--- config.mk ---
export PLATFORM = ihp-sg13g2
export DESIGN_NAME = leaf_stream_packetizer
export DESIGN_NICKNAME = d
export VERILOG_FILES = /design/src/rtl/leaf_pkt_pkg.sv /design/src/rtl/leaf_skid_fifo.sv /design/src/rtl/leaf_stream_packetizer.sv
export SDC_FILE = /design/constraint.sdc
export NUM_CORES = 1
export LEC_CHECK = 0
export ABC_AREA = 1
export BUFFER_PORTS_ARGS = -buffer_cell sg13g2_buf_2
export CORE_ASPECT_RATIO = 0.7
export CORE_MARGIN = 18
export CORE_UTILIZATION = 40
export DETAILED_ROUTE_END_ITERATION = 8
export GPL_TIMING_DRIVEN = 0
export PLACE_DENSITY_LB_ADDON = 0.1
export SLEW_MARGIN = 20
export SYNTH_ARGS = -nofsm -noshare
export SYNTH_HDL_FRONTEND = slang
export SYNTH_SLANG_ARGS = --single-unit
export TNS_END_PERCENT = 50
--- constraint.sdc ---
create_clock -name clk -period 2.6 [get_ports clk]
set_clock_uncertainty 0.15 [all_clocks]
set_input_delay 0.52 -clock clk [delete_from_list [all_inputs] [get_ports clk]]
set_output_delay 0.52 -clock clk [all_outputs]
set_load 0.01 [all_outputs]
--- src/rtl/leaf_pkt_pkg.sv ---
// Shared field layout and packet builder for the leaf-to-BFT transmit path.
package leaf_pkt_pkg;

  localparam int unsigned PACKET_BITS        = 49;
  localparam int unsigned PAYLOAD_BITS       = 32;
  localparam int unsigned NUM_LEAF_BITS      = 5;
  localparam int unsigned NUM_PORT_BITS      = 4;
  localparam int unsigned NUM_ADDR_BITS      = 7;
  localparam int unsigned NUM_BRAM_ADDR_BITS = 7;

  localparam int unsigned VALID_BIT = 48;
  localparam int unsigned LEAF_LSB  = 43;
  localparam int unsigned PORT_LSB  = 39;
  localparam int unsigned ADDR_LSB  = 32;

  localparam logic [NUM_PORT_BITS-1:0] CTRL_PORT = '0;

  localparam int unsigned CREDIT_BITS = NUM_BRAM_ADDR_BITS + 1;
  localparam int unsigned MAX_CREDITS = 1 << NUM_BRAM_ADDR_BITS;

  function automatic logic [PACKET_BITS-1:0] pkt_build(
    input logic [NUM_LEAF_BITS-1:0] leaf,
    input logic [NUM_PORT_BITS-1:0] port,
    input logic [NUM_ADDR_BITS-1:0] addr,
    input logic [PAYLOAD_BITS-1:0]  payload
  );
    pkt_build = {1'b1, leaf, port, addr, payload};
  endfunction

endpackage

--- src/rtl/leaf_skid_fifo.sv ---
// Two-entry fall-through FIFO: an arriving word is visible on the output the same
// cycle when the FIFO is empty, so a waiting consumer loses no cycle.
module leaf_skid_fifo #(
  parameter int unsigned Width = 32
) (
  input  logic             clk_i,
  input  logic             reset_i,
  input  logic [Width-1:0] in_data_i,
  input  logic             in_valid_i,
  output logic             in_ready_o,
  output logic [Width-1:0] out_data_o,
  output logic             out_valid_o,
  input  logic             out_ready_i
);

  logic [Width-1:0] mem_q [2];
  logic [Width-1:0] mem_d [2];
  logic [1:0]       count_q, count_d;
  logic             wr_ptr_q, wr_ptr_d;
  logic             rd_ptr_q, rd_ptr_d;
  logic             push, pop, bypass, store, drain;

  always_comb begin
    in_ready_o  = (count_q != 2'd2);
    out_valid_o = (count_q != 2'd0) || in_valid_i;
    out_data_o  = (count_q != 2'd0) ? mem_q[rd_ptr_q] : in_data_i;

    push   = in_valid_i && in_ready_o;
    pop    = out_valid_o && out_ready_i;
    bypass = pop && (count_q == 2'd0);
    store  = push && !bypass;
    drain  = pop && (count_q != 2'd0);

    mem_d = mem_q;
    if (store) begin
      mem_d[wr_ptr_q] = in_data_i;
    end
    wr_ptr_d = wr_ptr_q ^ store;
    rd_ptr_d = rd_ptr_q ^ drain;
    count_d  = count_q + 2'(store) - 2'(drain);
  end

  always_ff @(posedge clk_i) begin
    if (reset_i) begin
      count_q  <= 2'd0;
      wr_ptr_q <= 1'b0;
      rd_ptr_q <= 1'b0;
    end else begin
      count_q  <= count_d;
      wr_ptr_q <= wr_ptr_d;
      rd_ptr_q <= rd_ptr_d;
    end
  end

  // Storage carries data only; occupancy is tracked by count_q.
  always_ff @(posedge clk_i) begin
    mem_q <= mem_d;
  end

endmodule

--- src/rtl/leaf_stream_packetizer.sv ---
// Wraps user stream words into BFT packets, gated by remote-buffer credits that are
// returned by freespace-update packets from the network.
module leaf_stream_packetizer
  import leaf_pkt_pkg::*;
(
  input  logic                     clk,
  input  logic                     reset,
  input  logic [PAYLOAD_BITS-1:0]  din_leaf_user2interface,
  input  logic                     vld_user2interface,
  output logic                     ack_interface2user,
  input  logic [NUM_LEAF_BITS-1:0] dest_leaf,
  input  logic [NUM_PORT_BITS-1:0] dest_port,
  input  logic [PACKET_BITS-1:0]   din_leaf_bft2interface,
  output logic [PACKET_BITS-1:0]   dout_leaf_interface2bft,
  input  logic                     resend,
  output logic [CREDIT_BITS-1:0]   credits,
  output logic                     credit_err
);

  logic [PAYLOAD_BITS-1:0]  head_data;
  logic                     head_valid;
  logic                     load, consume, credit_pkt;
  logic [7:0]               credit_ret;
  logic [9:0]               credit_sum;

  logic                     out_valid_q, out_valid_d;
  logic [PACKET_BITS-1:0]   pkt_q, pkt_d;
  logic [NUM_ADDR_BITS-1:0] wr_addr_q, wr_addr_d;
  logic [CREDIT_BITS-1:0]   credits_q, credits_d;
  logic                     credit_err_q, credit_err_d;

  leaf_skid_fifo #(
    .Width(PAYLOAD_BITS)
  ) u_fifo (
    .clk_i      (clk),
    .reset_i    (reset),
    .in_data_i  (din_leaf_user2interface),
    .in_valid_i (vld_user2interface),
    .in_ready_o (ack_interface2user),
    .out_data_o (head_data),
    .out_valid_o(head_valid),
    .out_ready_i(load)
  );

  always_comb begin
    consume    = out_valid_q && !resend;
    load       = head_valid && (credits_q != '0) && (!out_valid_q || consume);
    credit_pkt = din_leaf_bft2interface[VALID_BIT] &&
                 (din_leaf_bft2interface[PORT_LSB +: NUM_PORT_BITS] == CTRL_PORT);
    credit_ret = credit_pkt ? din_leaf_bft2interface[7:0] : 8'd0;

    out_valid_d = out_valid_q;
    pkt_d       = pkt_q;
    if (load) begin
      out_valid_d = 1'b1;
      pkt_d       = pkt_build(dest_leaf, dest_port, wr_addr_q, head_data);
    end else if (consume) begin
      out_valid_d = 1'b0;
    end
    wr_addr_d = wr_addr_q + NUM_ADDR_BITS'(load);

    // load only fires with credits_q != 0, so the subtraction cannot underflow.
    credit_sum   = 10'(credits_q) - 10'(load) + 10'(credit_ret);
    credit_err_d = credit_err_q;
    if (credit_sum > 10'(MAX_CREDITS)) begin
      credits_d    = CREDIT_BITS'(MAX_CREDITS);
      credit_err_d = 1'b1;
    end else begin
      credits_d = credit_sum[CREDIT_BITS-1:0];
    end
  end

  always_ff @(posedge clk) begin
    if (reset) begin
      out_valid_q  <= 1'b0;
      pkt_q        <= '0;
      wr_addr_q    <= '0;
      credits_q    <= CREDIT_BITS'(MAX_CREDITS);
      credit_err_q <= 1'b0;
    end else begin
      out_valid_q  <= out_valid_d;
      pkt_q        <= pkt_d;
      wr_addr_q    <= wr_addr_d;
      credits_q    <= credits_d;
      credit_err_q <= credit_err_d;
    end
  end

  assign dout_leaf_interface2bft = (out_valid_q && !resend && !reset) ? pkt_q : '0;
  assign credits                 = credits_q;
  assign credit_err              = credit_err_q;

  // Only the valid bit, port field and credit byte of incoming packets matter here.
  logic unused_din;
  assign unused_din = ^{din_leaf_bft2interface[47:43], din_leaf_bft2interface[38:8]};

endmodule

==> results of run 1 <==
layout make-up:
class                           count  area [um2]
Inverter                           68         370
Sequential cell                   134        6560
Multi-Input combinational cell    506        4730
Clock inverter                      6        32.7
Timing Repair Buffer              161        1380
Clock buffer                       49        1500
Fill cell                        1740       13800
Buffer                             50         377
Tie cell                          134         973
cell usage after synthesis (5+ instances only):
library cell and n:
a21oi_1 120, o21ai_1 83, inv_1 68, buf_1 48, xnor2_1 6, dfrbpq_1 134, nor2_2 7, nor3_1 13
nand2_2 8, xor2_1 9, nand3_1 5, nand2b_1 7, mux2_1 32, nor2b_1 44, nand2_1 64, nor2_1 99
worst register-to-register path, stage delays in order (launching register included):
cell	delay (ps)
dfrbpq_1	220
nor2_1	80
nand2_1	50
nand2_2	70
nor2_2	120
buf_1	140
buf_1	200
nand2_1	110
nand2_1	70
inv_1	50
nand2_1	30
buf_1	100
buf_1	180
buf_1	170
buf_1	220
nand2_1	90
o21ai_1	60
per-stage QoR:
stage               setup WS, ps  power (mW)  util [%]
floorplan                    352        6.08         -
global placement            4.70        6.73      47.3
detailed placement          2.77        6.89      48.4
CTS                          133        9.50      53.6
global route                13.5        9.97      53.6
finish                       216        9.44      53.6
power by group:
part	switching, mW	internal [mW]	total, mW
combinational	1.44	1.13	2.57
sequential	0.277	4.01	4.29
clock	0.761	1.83	2.59
total	2.48	6.97	9.44
final timing paths:
path                                 end
max          dout_leaf_interface2bft[41]
max reg2reg             u_fifo.mem_q[62]
min reg2reg                    pkt_q[42]
min                            pkt_q[42]
metal layers:
layer,GRT usage (%),vias up,wire [um]
Metal1,-,3135,-
Metal2,17.3,2443,13000
Metal3,14.6,34,12900
Metal4,0,0,211
Metal5,0,-,0
flip-flops by register name, indices dropped and copies added, names as in the netlist:
| register | flops |
|---|---|
| wr_addr_q | 7 |
| out_valid_q | 1 |
| pkt_q | 49 |
| credit_err | 1 |
| credits | 8 |
| u_fifo.wr_ptr_q | 1 |
| u_fifo.mem_q | 64 |
| u_fifo.rd_ptr_q | 1 |
| u_fifo.count_q | 2 |
cells in the final DEF (no fill, tap or decap):
| master | instances |
|---|---|
| a21oi_1 | 120 |
| nand3b_1 | 1 |
| nand3_1 | 5 |
| xnor2_1 | 6 |
| nor2b_2 | 4 |
| buf_2 | 115 |
| nand2_2 | 8 |
| buf_8 | 33 |
| nand2b_1 | 7 |
| mux2_1 | 32 |
| nand2_1 | 64 |
| buf_4 | 2 |
| inv_1 | 74 |
| nor2b_1 | 44 |
| nor3_2 | 2 |
| dfrbpq_1 | 134 |
| or4_1 | 1 |
| o21ai_1 | 83 |
| nor2_2 | 7 |
| nor2_1 | 99 |
| buf_1 | 94 |
| xor2_1 | 9 |
| nor3_1 | 13 |
| buf_16 | 16 |
| tiehi | 134 |
| and2_1 | 1 |
cells by family after synthesis:
group                  after synthesis  synth area share [%]
flip-flops                         134                  54.5
multiplexers                        32                  4.82
AO/OA/AOI/OAI                      203                  15.3
AND/OR/NAND/NOR                    256                  17.4
other                                1                0.0602
XOR/XNOR                            15                  1.81
buffers and inverters              118                  6.20
==> summary.txt, run 1 <==
Yosys
  • Post-Syn Instances: 759
  • Netlist Area Pre-Place: 0.0121 mm2
  • Synth Area per Inst: 15.9 um2
  • Ranking of synthesized cells by area: dfrbpq_1, a21oi_1, o21ai_1, nor2_1, mux2_1
  • Synth Warn #: 1
  • Most used DFF post-synth: dfrbpq_1
  • Netlist cell types: 23
  • Yosys reg bits: 134
  • Leading area contributor after synthesis: dfrbpq_1
  • Sequential share of the synthesized area: 54.5%
  • Top cell type's share of synthesized area: 54.5%

STA
  • Max-fanout violation count: 1
  • Final slew viol count: 0
  • RSZ-0062 raised after global routing: false
  • Final period util: 91.7%
  • Final TNS setup: 0 ps
  • Final Hold Slack: 137 ps
  • Slew headroom: 88.8%
  • Peak Freq: 419 MHz
  • Final hold violations: 0
  • Minimum clock period: 2380 ps
  • Final Setup Violations: 0
  • Slew @ Worst Pin: 281 ps

Pwr
  • Pwr Density: 593 mW/mm2
  • Max VDD drop: 7.22 mV
  • Leak: 946 nW

Setup path
  • Beginning of the critical path: reset
  • Crit Path Class: input port to primary output
  • CP max-delay cell: buf_1
  • CP most frequent cell: buf_1
  • Levels on crit path: 10
  • CP max FO: 8
  • Reg2reg setup slack: 350 ps
  • R2R cell count: 16
  • Critical Path RT: 1930 ps
  • CP delay by family, top: buffers and inverters
  • Crit end category: primary output
  • Worst Path Arrival: 1710 ps
  • Crit-path max cell delay: 190 ps
  • Crit-path cells: buf_4 -> inv_1 -> nand3b_1 -> buf_1 -> buf_1 -> buf_1 -> buf_1 -> buf_1 -> nor2_1 -> buf_2
  • CP Buf/Inv Count: 8
  • RR Startpoint: u_fifo.count_q[1]
  • Crit start category: input port

Run
  • Max-cap viol count: 0

Clock tree
  • Setup bufs post-CTS: 0
  • Clk root buf: buf_8
  • Number of CTS-inserted buffers: 49
  • CTS tree: built
  • Clock sink count: 134
  • H-tree depth: 5
  • Clock transition at the registers of the reported paths: 20 ps
  • Post-CTS sizing: 0
  • Max clock buf depth: 3
  • CTS Hold Buffers Added: 0
  • Worst-Skew Late Latency: 370 ps

Floorplanning
  • Core Rows: 38
  • Core area: 0.0297 mm2
  • Tapcell count: 0
  • Die Ht: 181 um
  • Initial Util: 40.6%
  • Die area: 0.0441 mm2
  • IO Pins: 153
  • Die X-Extent: 243 um

Place
  • DP Cell Count: 1053
  • Placed cell area: 0.0144 mm2
  • Port Buf Inserts: 115
  • Final Wtd Congestion: 0.475
  • DP Wirelength: 20500 um

Detailed routing
  • Iteration-0 DRC Markers: 225
  • DR pass1 iterations: 4
  • Final WL: 26100 um
  • DR WL/cell: 23.5 um
  • Vias: 5612
  • Vias/cell: 5.06
  • Antenna Nets Post-Route: 0
  • DRC Markers: 0

GRT
  • Pin count of the biggest net entering global routing: 17
  • Antenna violations before repair: 0
  • Remaining Overflow, GRT: 0
  • First-pass GRT wire length: 40300 um
  • Vias in the first global route: 6125
  • GRT Util Overall: 7.92%

Status
  • Violated checks: max-fanout violations
  • Status: finished with violations

Final layout
  • Ant diodes: 0
  • Cell area after layout: 0.0159 mm2
  • Final non-filler cell total: 1108
  • Share of layout cells above drive strength 1: 16.9%
  • Nets: 1198
  • Area Overhead vs Synth: 32.2%

Worst hold path
  • Hold depth: 2
  • Min-delay worst type: register to register
  • Worst hold start: pkt_q[42]
No activity file was read; power rests on OpenSTA's default activity.
==> run 2, diff against run 1 <==
--- a/config.mk
+++ b/config.mk
@@ -6,12 +6,11 @@
 export NUM_CORES = 1
 export LEC_CHECK = 0
 export ABC_AREA = 1
-export BUFFER_PORTS_ARGS = -buffer_cell sg13g2_buf_2
 export CORE_ASPECT_RATIO = 0.7
 export CORE_MARGIN = 18
 export CORE_UTILIZATION = 40
 export DETAILED_ROUTE_END_ITERATION = 8
-export GPL_TIMING_DRIVEN = 0
+export DONT_BUFFER_PORTS = 1
 export PLACE_DENSITY_LB_ADDON = 0.1
 export SLEW_MARGIN = 20
 export SYNTH_ARGS = -nofsm -noshare
==> run 2 against run 1 <==
The flow still finishes with violations (max-fanout violations). Cell count decreased by 12%. Wire length fell by 14%. Highest routed layer unchanged. Non-clock buffer count shrank 137. Combinational power is 11% lower. First-iteration DRC count shrank 22%. Die area did not move. Critical path type is now register to register. Sequential cell count unchanged.
==> summary.txt, run 2 (synthesis results as in run 1) <==
Clock tree
  • Setup bufs post-CTS: 0
  • H-tree depth: 5
  • Number of CTS-inserted buffers: 49
  • Worst-Skew Late Latency: 370 ps
  • Max clock buf depth: 3
  • Clock transition at the registers of the reported paths: 20 ps
  • Clk root buf: buf_8
  • CTS tree: built
  • Post-CTS sizing: 0
  • CTS Hold Buffers Added: 0
  • Clock sink count: 134

GRT
  • Grt peak-use layer: Metal2
  • GRT Util Overall: 6.93%
  • Metal2 usage: 16.4%
  • Metal4 usage: 0%
  • Metal3 Track Usage GR: 11.8%
  • First-pass GRT wire length: 35900 um
  • Vias in the first global route: 5558
  • Pin count of the biggest net entering global routing: 17
  • Antenna violations before repair: 0
  • Remaining Overflow, GRT: 0

Detailed routing
  • Iteration-0 DRC Markers: 176
  • DR WL/cell: 23.1 um
  • DR pass1 iterations: 4
  • Final WL: 22400 um
  • Vias: 5239
  • Vias/cell: 5.40
  • Antenna Nets Post-Route: 0
  • DRC Markers: 0

Floorplanning
  • Die area: 0.0441 mm2
  • Core Rows: 38
  • Initial Util: 40.6%
  • Core area: 0.0297 mm2
  • Tapcell count: 0
  • Die Ht: 181 um
  • Die X-Extent: 243 um
  • IO Pins: 153

STA
  • Final TNS setup: 0 ps
  • Final hold violations: 0
  • Final Setup Violations: 0
  • Final slew viol count: 0
  • Minimum clock period: 2220 ps
  • Slew @ Worst Pin: 286 ps
  • Slew headroom: 88.6%
  • Max-fanout violation count: 1
  • Peak Freq: 450 MHz
  • Final period util: 85.4%
  • RSZ-0062 raised after global routing: false

Final layout
  • Final non-filler cell total: 971
  • Cell area after layout: 0.0147 mm2
  • Nets: 1061
  • Share of layout cells above drive strength 1: 7.93%
  • Ant diodes: 0
  • Final core occ: 49.6%
  • Most frequent cells in the layout: dfrbpq_1, tiehi, a21oi_1
  • Largest Register: u_fifo.mem_q
  • Area Overhead vs Synth: 22.2%
  • Largest register FFs: 64
  • Fillers: 1781

Setup path
  • Crit-path max cell delay: 220 ps
  • R2R cell count: 21
  • Reg2reg setup slack: 380 ps
  • Worst Path Arrival: 2310 ps
  • R2r endpoint: credits[5]
  • Crit end category: register
  • Crit-path cells: nor2_1 -> nand2_1 -> nand2_2 -> nor2_2 -> nand2_2 -> xor2_1 -> xnor2_1 -> o21ai_1 -> nand2_1 -> nand2_1 -> nand2_1 -> nand2_2 -> nand2_2 -> nand2_1 -> nand2_2 -> nand2_2 -> nand2_1 -> nand2_2 -> nand3_1 -> buf_2 -> nor2b_2
  • CP max FO: 7
  • CP max-delay cell: dfrbpq_1
  • CP most frequent cell: nand2_2
  • Critical Path RT: 2690 ps
  • Crit Path Class: register to register
  • Crit start category: register
  • RR Startpoint: u_fifo.count_q[1]

Status
  • Status: finished with violations
  • Violated checks: max-fanout violations

Run
  • Max-cap viol count: 0

Place
  • DP Cell Count: 916
  • Placed cell area: 0.0132 mm2
  • Final Wtd Congestion: 0.476
  • Port Buf Inserts: 0
  • DP Wirelength: 17400 um

Worst hold path
  • Hold depth: 1
  • Worst hold start: reset
  • Min-delay worst type: input port to register
  • Min-Delay Endpoint: out_valid_q

Pwr
  • Pwr Density: 623 mW/mm2
  • Leak: 1010 nW
  • Tot Pwr: 9.18 mW
  • Max VDD drop: 7.33 mV
run 2: cell types whose count changed in the layout (fill, tap and decap cells not counted), sizes merged:
cell  previous run  this run
buf            260       123
run 2: routing by layer:
| layer | wire (um) | part of all wire [%] | vias up |
|---|---|---|---|
| Metal4 | 180 | 0.80 | 0 |
| Metal2 | 12000 | 54 | 2337 |
| Metal1 | - | - | 2862 |
| Metal5 | 0 | 0 | - |
| Metal3 | 10200 | 46 | 40 |
run 2: critical path: cells and delay by family, from the launching register on:
kind / cells / cell delay [ps]
AOI/OAI and AO/OA: 1 / 160
xor gates and xnor gates: 2 / 280
DFF: 1 / 220
buffers and inverters: 1 / 150
and+or+nand+nor: 17 / 1150
run 2: cell type report:
| type | instances | area, um2 | share of cell area (%) |
|---|---|---|---|
| Clock buffer | 49 | 1500 | 10.2 |
| Clock inverter | 6 | 32.7 | 0.222 |
| Inverter | 68 | 370 | 2.51 |
| Multi-Input combinational cell | 506 | 4730 | 32.1 |
| Sequential cell | 134 | 6560 | 44.6 |
| Tie cell | 134 | 973 | 6.60 |
| Timing Repair Buffer | 74 | 555 | 3.77 |
run 2: worst max path at each step:
stage,from,end,slack [ps],cells after the start
floorplan,din_leaf_bft2interface[41],credits[1],350,20
global placement,vld_user2interface,credits[2],140,21
detailed placement,vld_user2interface,credits[5],100,21
CTS,credits[2],credits[5],360,21
global route,u_fifo.count_q[1],credits[2],160,21
finish,u_fifo.count_q[1],credits[5],380,21
run 2: through the flow:
stage | worst slack [ps] | hold slack (ps)
floorplan | 352 | 118
global placement | 140 | 127
detailed placement | 100 | 132
CTS | 359 | 49.5
global route | 162 | 14.3
finish | 379 | 55.8
run 2: where the power goes:
part | internal [mW] | switching, mW
logic | 1.02 | 1.25
clock network | 1.83 | 0.745
registers | 4.01 | 0.321
==> run 3, diff against run 2 <==
--- a/config.mk
+++ b/config.mk
@@ -9,11 +9,13 @@
 export CORE_ASPECT_RATIO = 0.7
 export CORE_MARGIN = 18
 export CORE_UTILIZATION = 40
+export CTS_BUF_LIST = sg13g2_buf_16
 export DETAILED_ROUTE_END_ITERATION = 8
 export DONT_BUFFER_PORTS = 1
 export PLACE_DENSITY_LB_ADDON = 0.1
+export RECOVER_POWER = 100
 export SLEW_MARGIN = 20
 export SYNTH_ARGS = -nofsm -noshare
 export SYNTH_HDL_FRONTEND = slang
 export SYNTH_SLANG_ARGS = --single-unit
-export TNS_END_PERCENT = 50
+export TNS_END_PERCENT = 30
==> run 3 against run 2 <==
The run still ends with max-fanout violations unresolved. First-iteration DRC count rose by 12%. Via count about the same. Critical path depth is the same. Setup slack worse by 74 ps. Critical path type unchanged. Critical endpoint unchanged. Largest power group unchanged.
==> summary.txt, run 3 (synthesis results as in run 1) <==
Final layout
  • Nets: 1061
  • Fillers: 1714
  • Ant diodes: 0
  • Largest Register: u_fifo.mem_q
  • Most frequent cells in the layout: dfrbpq_1, tiehi, a21oi_1
  • Area Overhead vs Synth: 28.0%
  • Area taken by multi-input logic gates: 0.00472 mm2
  • Largest register FFs: 64
  • Cell area after layout: 0.0154 mm2
  • Share of layout cells above drive strength 1: 7.00%
  • Seq. cell area: 0.00656 mm2

GRT
  • Antenna violations before repair: 0
  • Remaining Overflow, GRT: 0
  • Vias in the first global route: 5548
  • GRT Util Overall: 6.99%
  • Pin count of the biggest net entering global routing: 17
  • First-pass GRT wire length: 36000 um

Pwr
  • Pwr Density: 664 mW/mm2
  • Max VDD drop: 6.33 mV
  • Leak: 988 nW

Floorplanning
  • Core area: 0.0297 mm2
  • Die Ht: 181 um
  • Initial Util: 40.6%
  • Core Rows: 38
  • Tapcell count: 0
  • IO Pins: 153
  • Die X-Extent: 243 um
  • Die area: 0.0441 mm2

Detailed routing
  • DR pass1 iterations: 4
  • Vias: 5237
  • Iteration-0 DRC Markers: 197
  • Vias/cell: 5.39
  • Final WL: 22600 um
  • Antenna Nets Post-Route: 0
  • DR WL/cell: 23.2 um
  • DRC Markers: 0

Clock tree
  • Number of CTS-inserted buffers: 49
  • Max clock buf depth: 3
  • Post-CTS sizing: 0
  • Worst-Skew Late Latency: 280 ps
  • Clock sink count: 134
  • H-tree depth: 5
  • CTS tree: built
  • CTS Hold Buffers Added: 0
  • Clock transition at the registers of the reported paths: 20 ps
  • Clk root buf: buf_16
  • Setup bufs post-CTS: 0

Setup path
  • Crit Path Class: register to register
  • CP max FO: 7
  • Critical Path RT: 2610 ps
  • Crit-path max cell delay: 220 ps
  • CP most frequent cell: nand2_1
  • CP max-delay cell: dfrbpq_1
  • Crit-path cells: nor2_1 -> nand2_1 -> nand2_1 -> nor2_2 -> nand2_2 -> xor2_1 -> xnor2_1 -> o21ai_1 -> nand2_1 -> nand2_1 -> nand2_1 -> nand2_2 -> nand2_2 -> nand2_1 -> nand2_1 -> nand2_2 -> nand2_1 -> nand2_2 -> nand3_1 -> buf_2 -> nor2b_2
  • Crit end category: register
  • Worst Path Arrival: 2300 ps
  • R2R cell count: 21
  • Crit start category: register

Place
  • DP Wirelength: 17400 um
  • Placed cell area: 0.0132 mm2
  • Final Wtd Congestion: 0.476
  • Port Buf Inserts: 0

Status
  • Violated checks: max-fanout violations
  • Status: finished with violations

Worst hold path
  • Hold depth: 2
  • Min-delay worst type: register to register

Run
  • Max-cap viol count: 0

STA
  • Final slew viol count: 0
  • Slew headroom: 87.9%
  • Max-fanout violation count: 1
  • Minimum clock period: 2290 ps
  • Final TNS setup: 0 ps
  • Slew @ Worst Pin: 303 ps
  • Final period util: 88.3%
  • Peak Freq: 436 MHz
  • Final Setup Violations: 0
  • Final hold violations: 0
  • RSZ-0062 raised after global routing: false
==> run 3: worst paths after layout <==
check / from / endpoint / slack [ps]
min reg2reg: pkt_q[46] / pkt_q[46] / 140
max: u_fifo.count_q[1] / credits[5] / 310
min: pkt_q[46] / pkt_q[46] / 140
max reg2reg: u_fifo.count_q[1] / credits[5] / 310
==> run 3: power breakdown <==
group / switching (mW) / total, mW / internal, mW
clock: 0.900 / 3.63 / 2.73
sequential: 0.323 / 4.34 / 4.01
combinational: 1.26 / 2.27 / 1.02
total: 2.48 / 10.2 / 7.76
==> run 3: metrics by stage <==
step | hold slack, ps | utilization (%) | worst slack (ps) | total power [mW] | cells
after floorplan | 118 | - | 352 | 6.08 | 892
after global placement | 127 | 44.4 | 140 | 6.56 | 916
after detailed placement | 132 | 44.4 | 100 | 6.64 | 916
after CTS | 125 | 52.0 | 360 | 10.3 | 971
after global routing | 128 | 51.9 | 84.2 | 10.8 | 971
final | 136 | 51.9 | 305 | 10.2 | 971
==> run 3: metal layers <==
layer | track usage, % | vias up | wire (um)
Metal4 | 0 | 2 | 117
Metal5 | 0 | - | 2
Metal2 | 16.6 | 2334 | 12200
Metal1 | - | 2858 | -
Metal3 | 11.8 | 43 | 10300
==> run 3: layout make-up <==
cell class                      count  share of cell area, %
Clock buffer                       49                   14.4
Tie cell                          134                   6.31
Inverter                           68                   2.40
Sequential cell                   134                   42.6
Timing Repair Buffer               74                   3.49
Clock inverter                      6                  0.212
Multi-Input combinational cell    506                   30.6
==> run 3: critical path, delay by kind of cell, from the launching register on <==
kind | cells | cell delay (ps)
flip-flops | 1 | 220
buffers and inverters | 1 | 150
AND/OR/NAND/NOR | 17 | 1210
AO/OA/AOI/OAI | 1 | 160
XOR/XNOR | 2 | 280
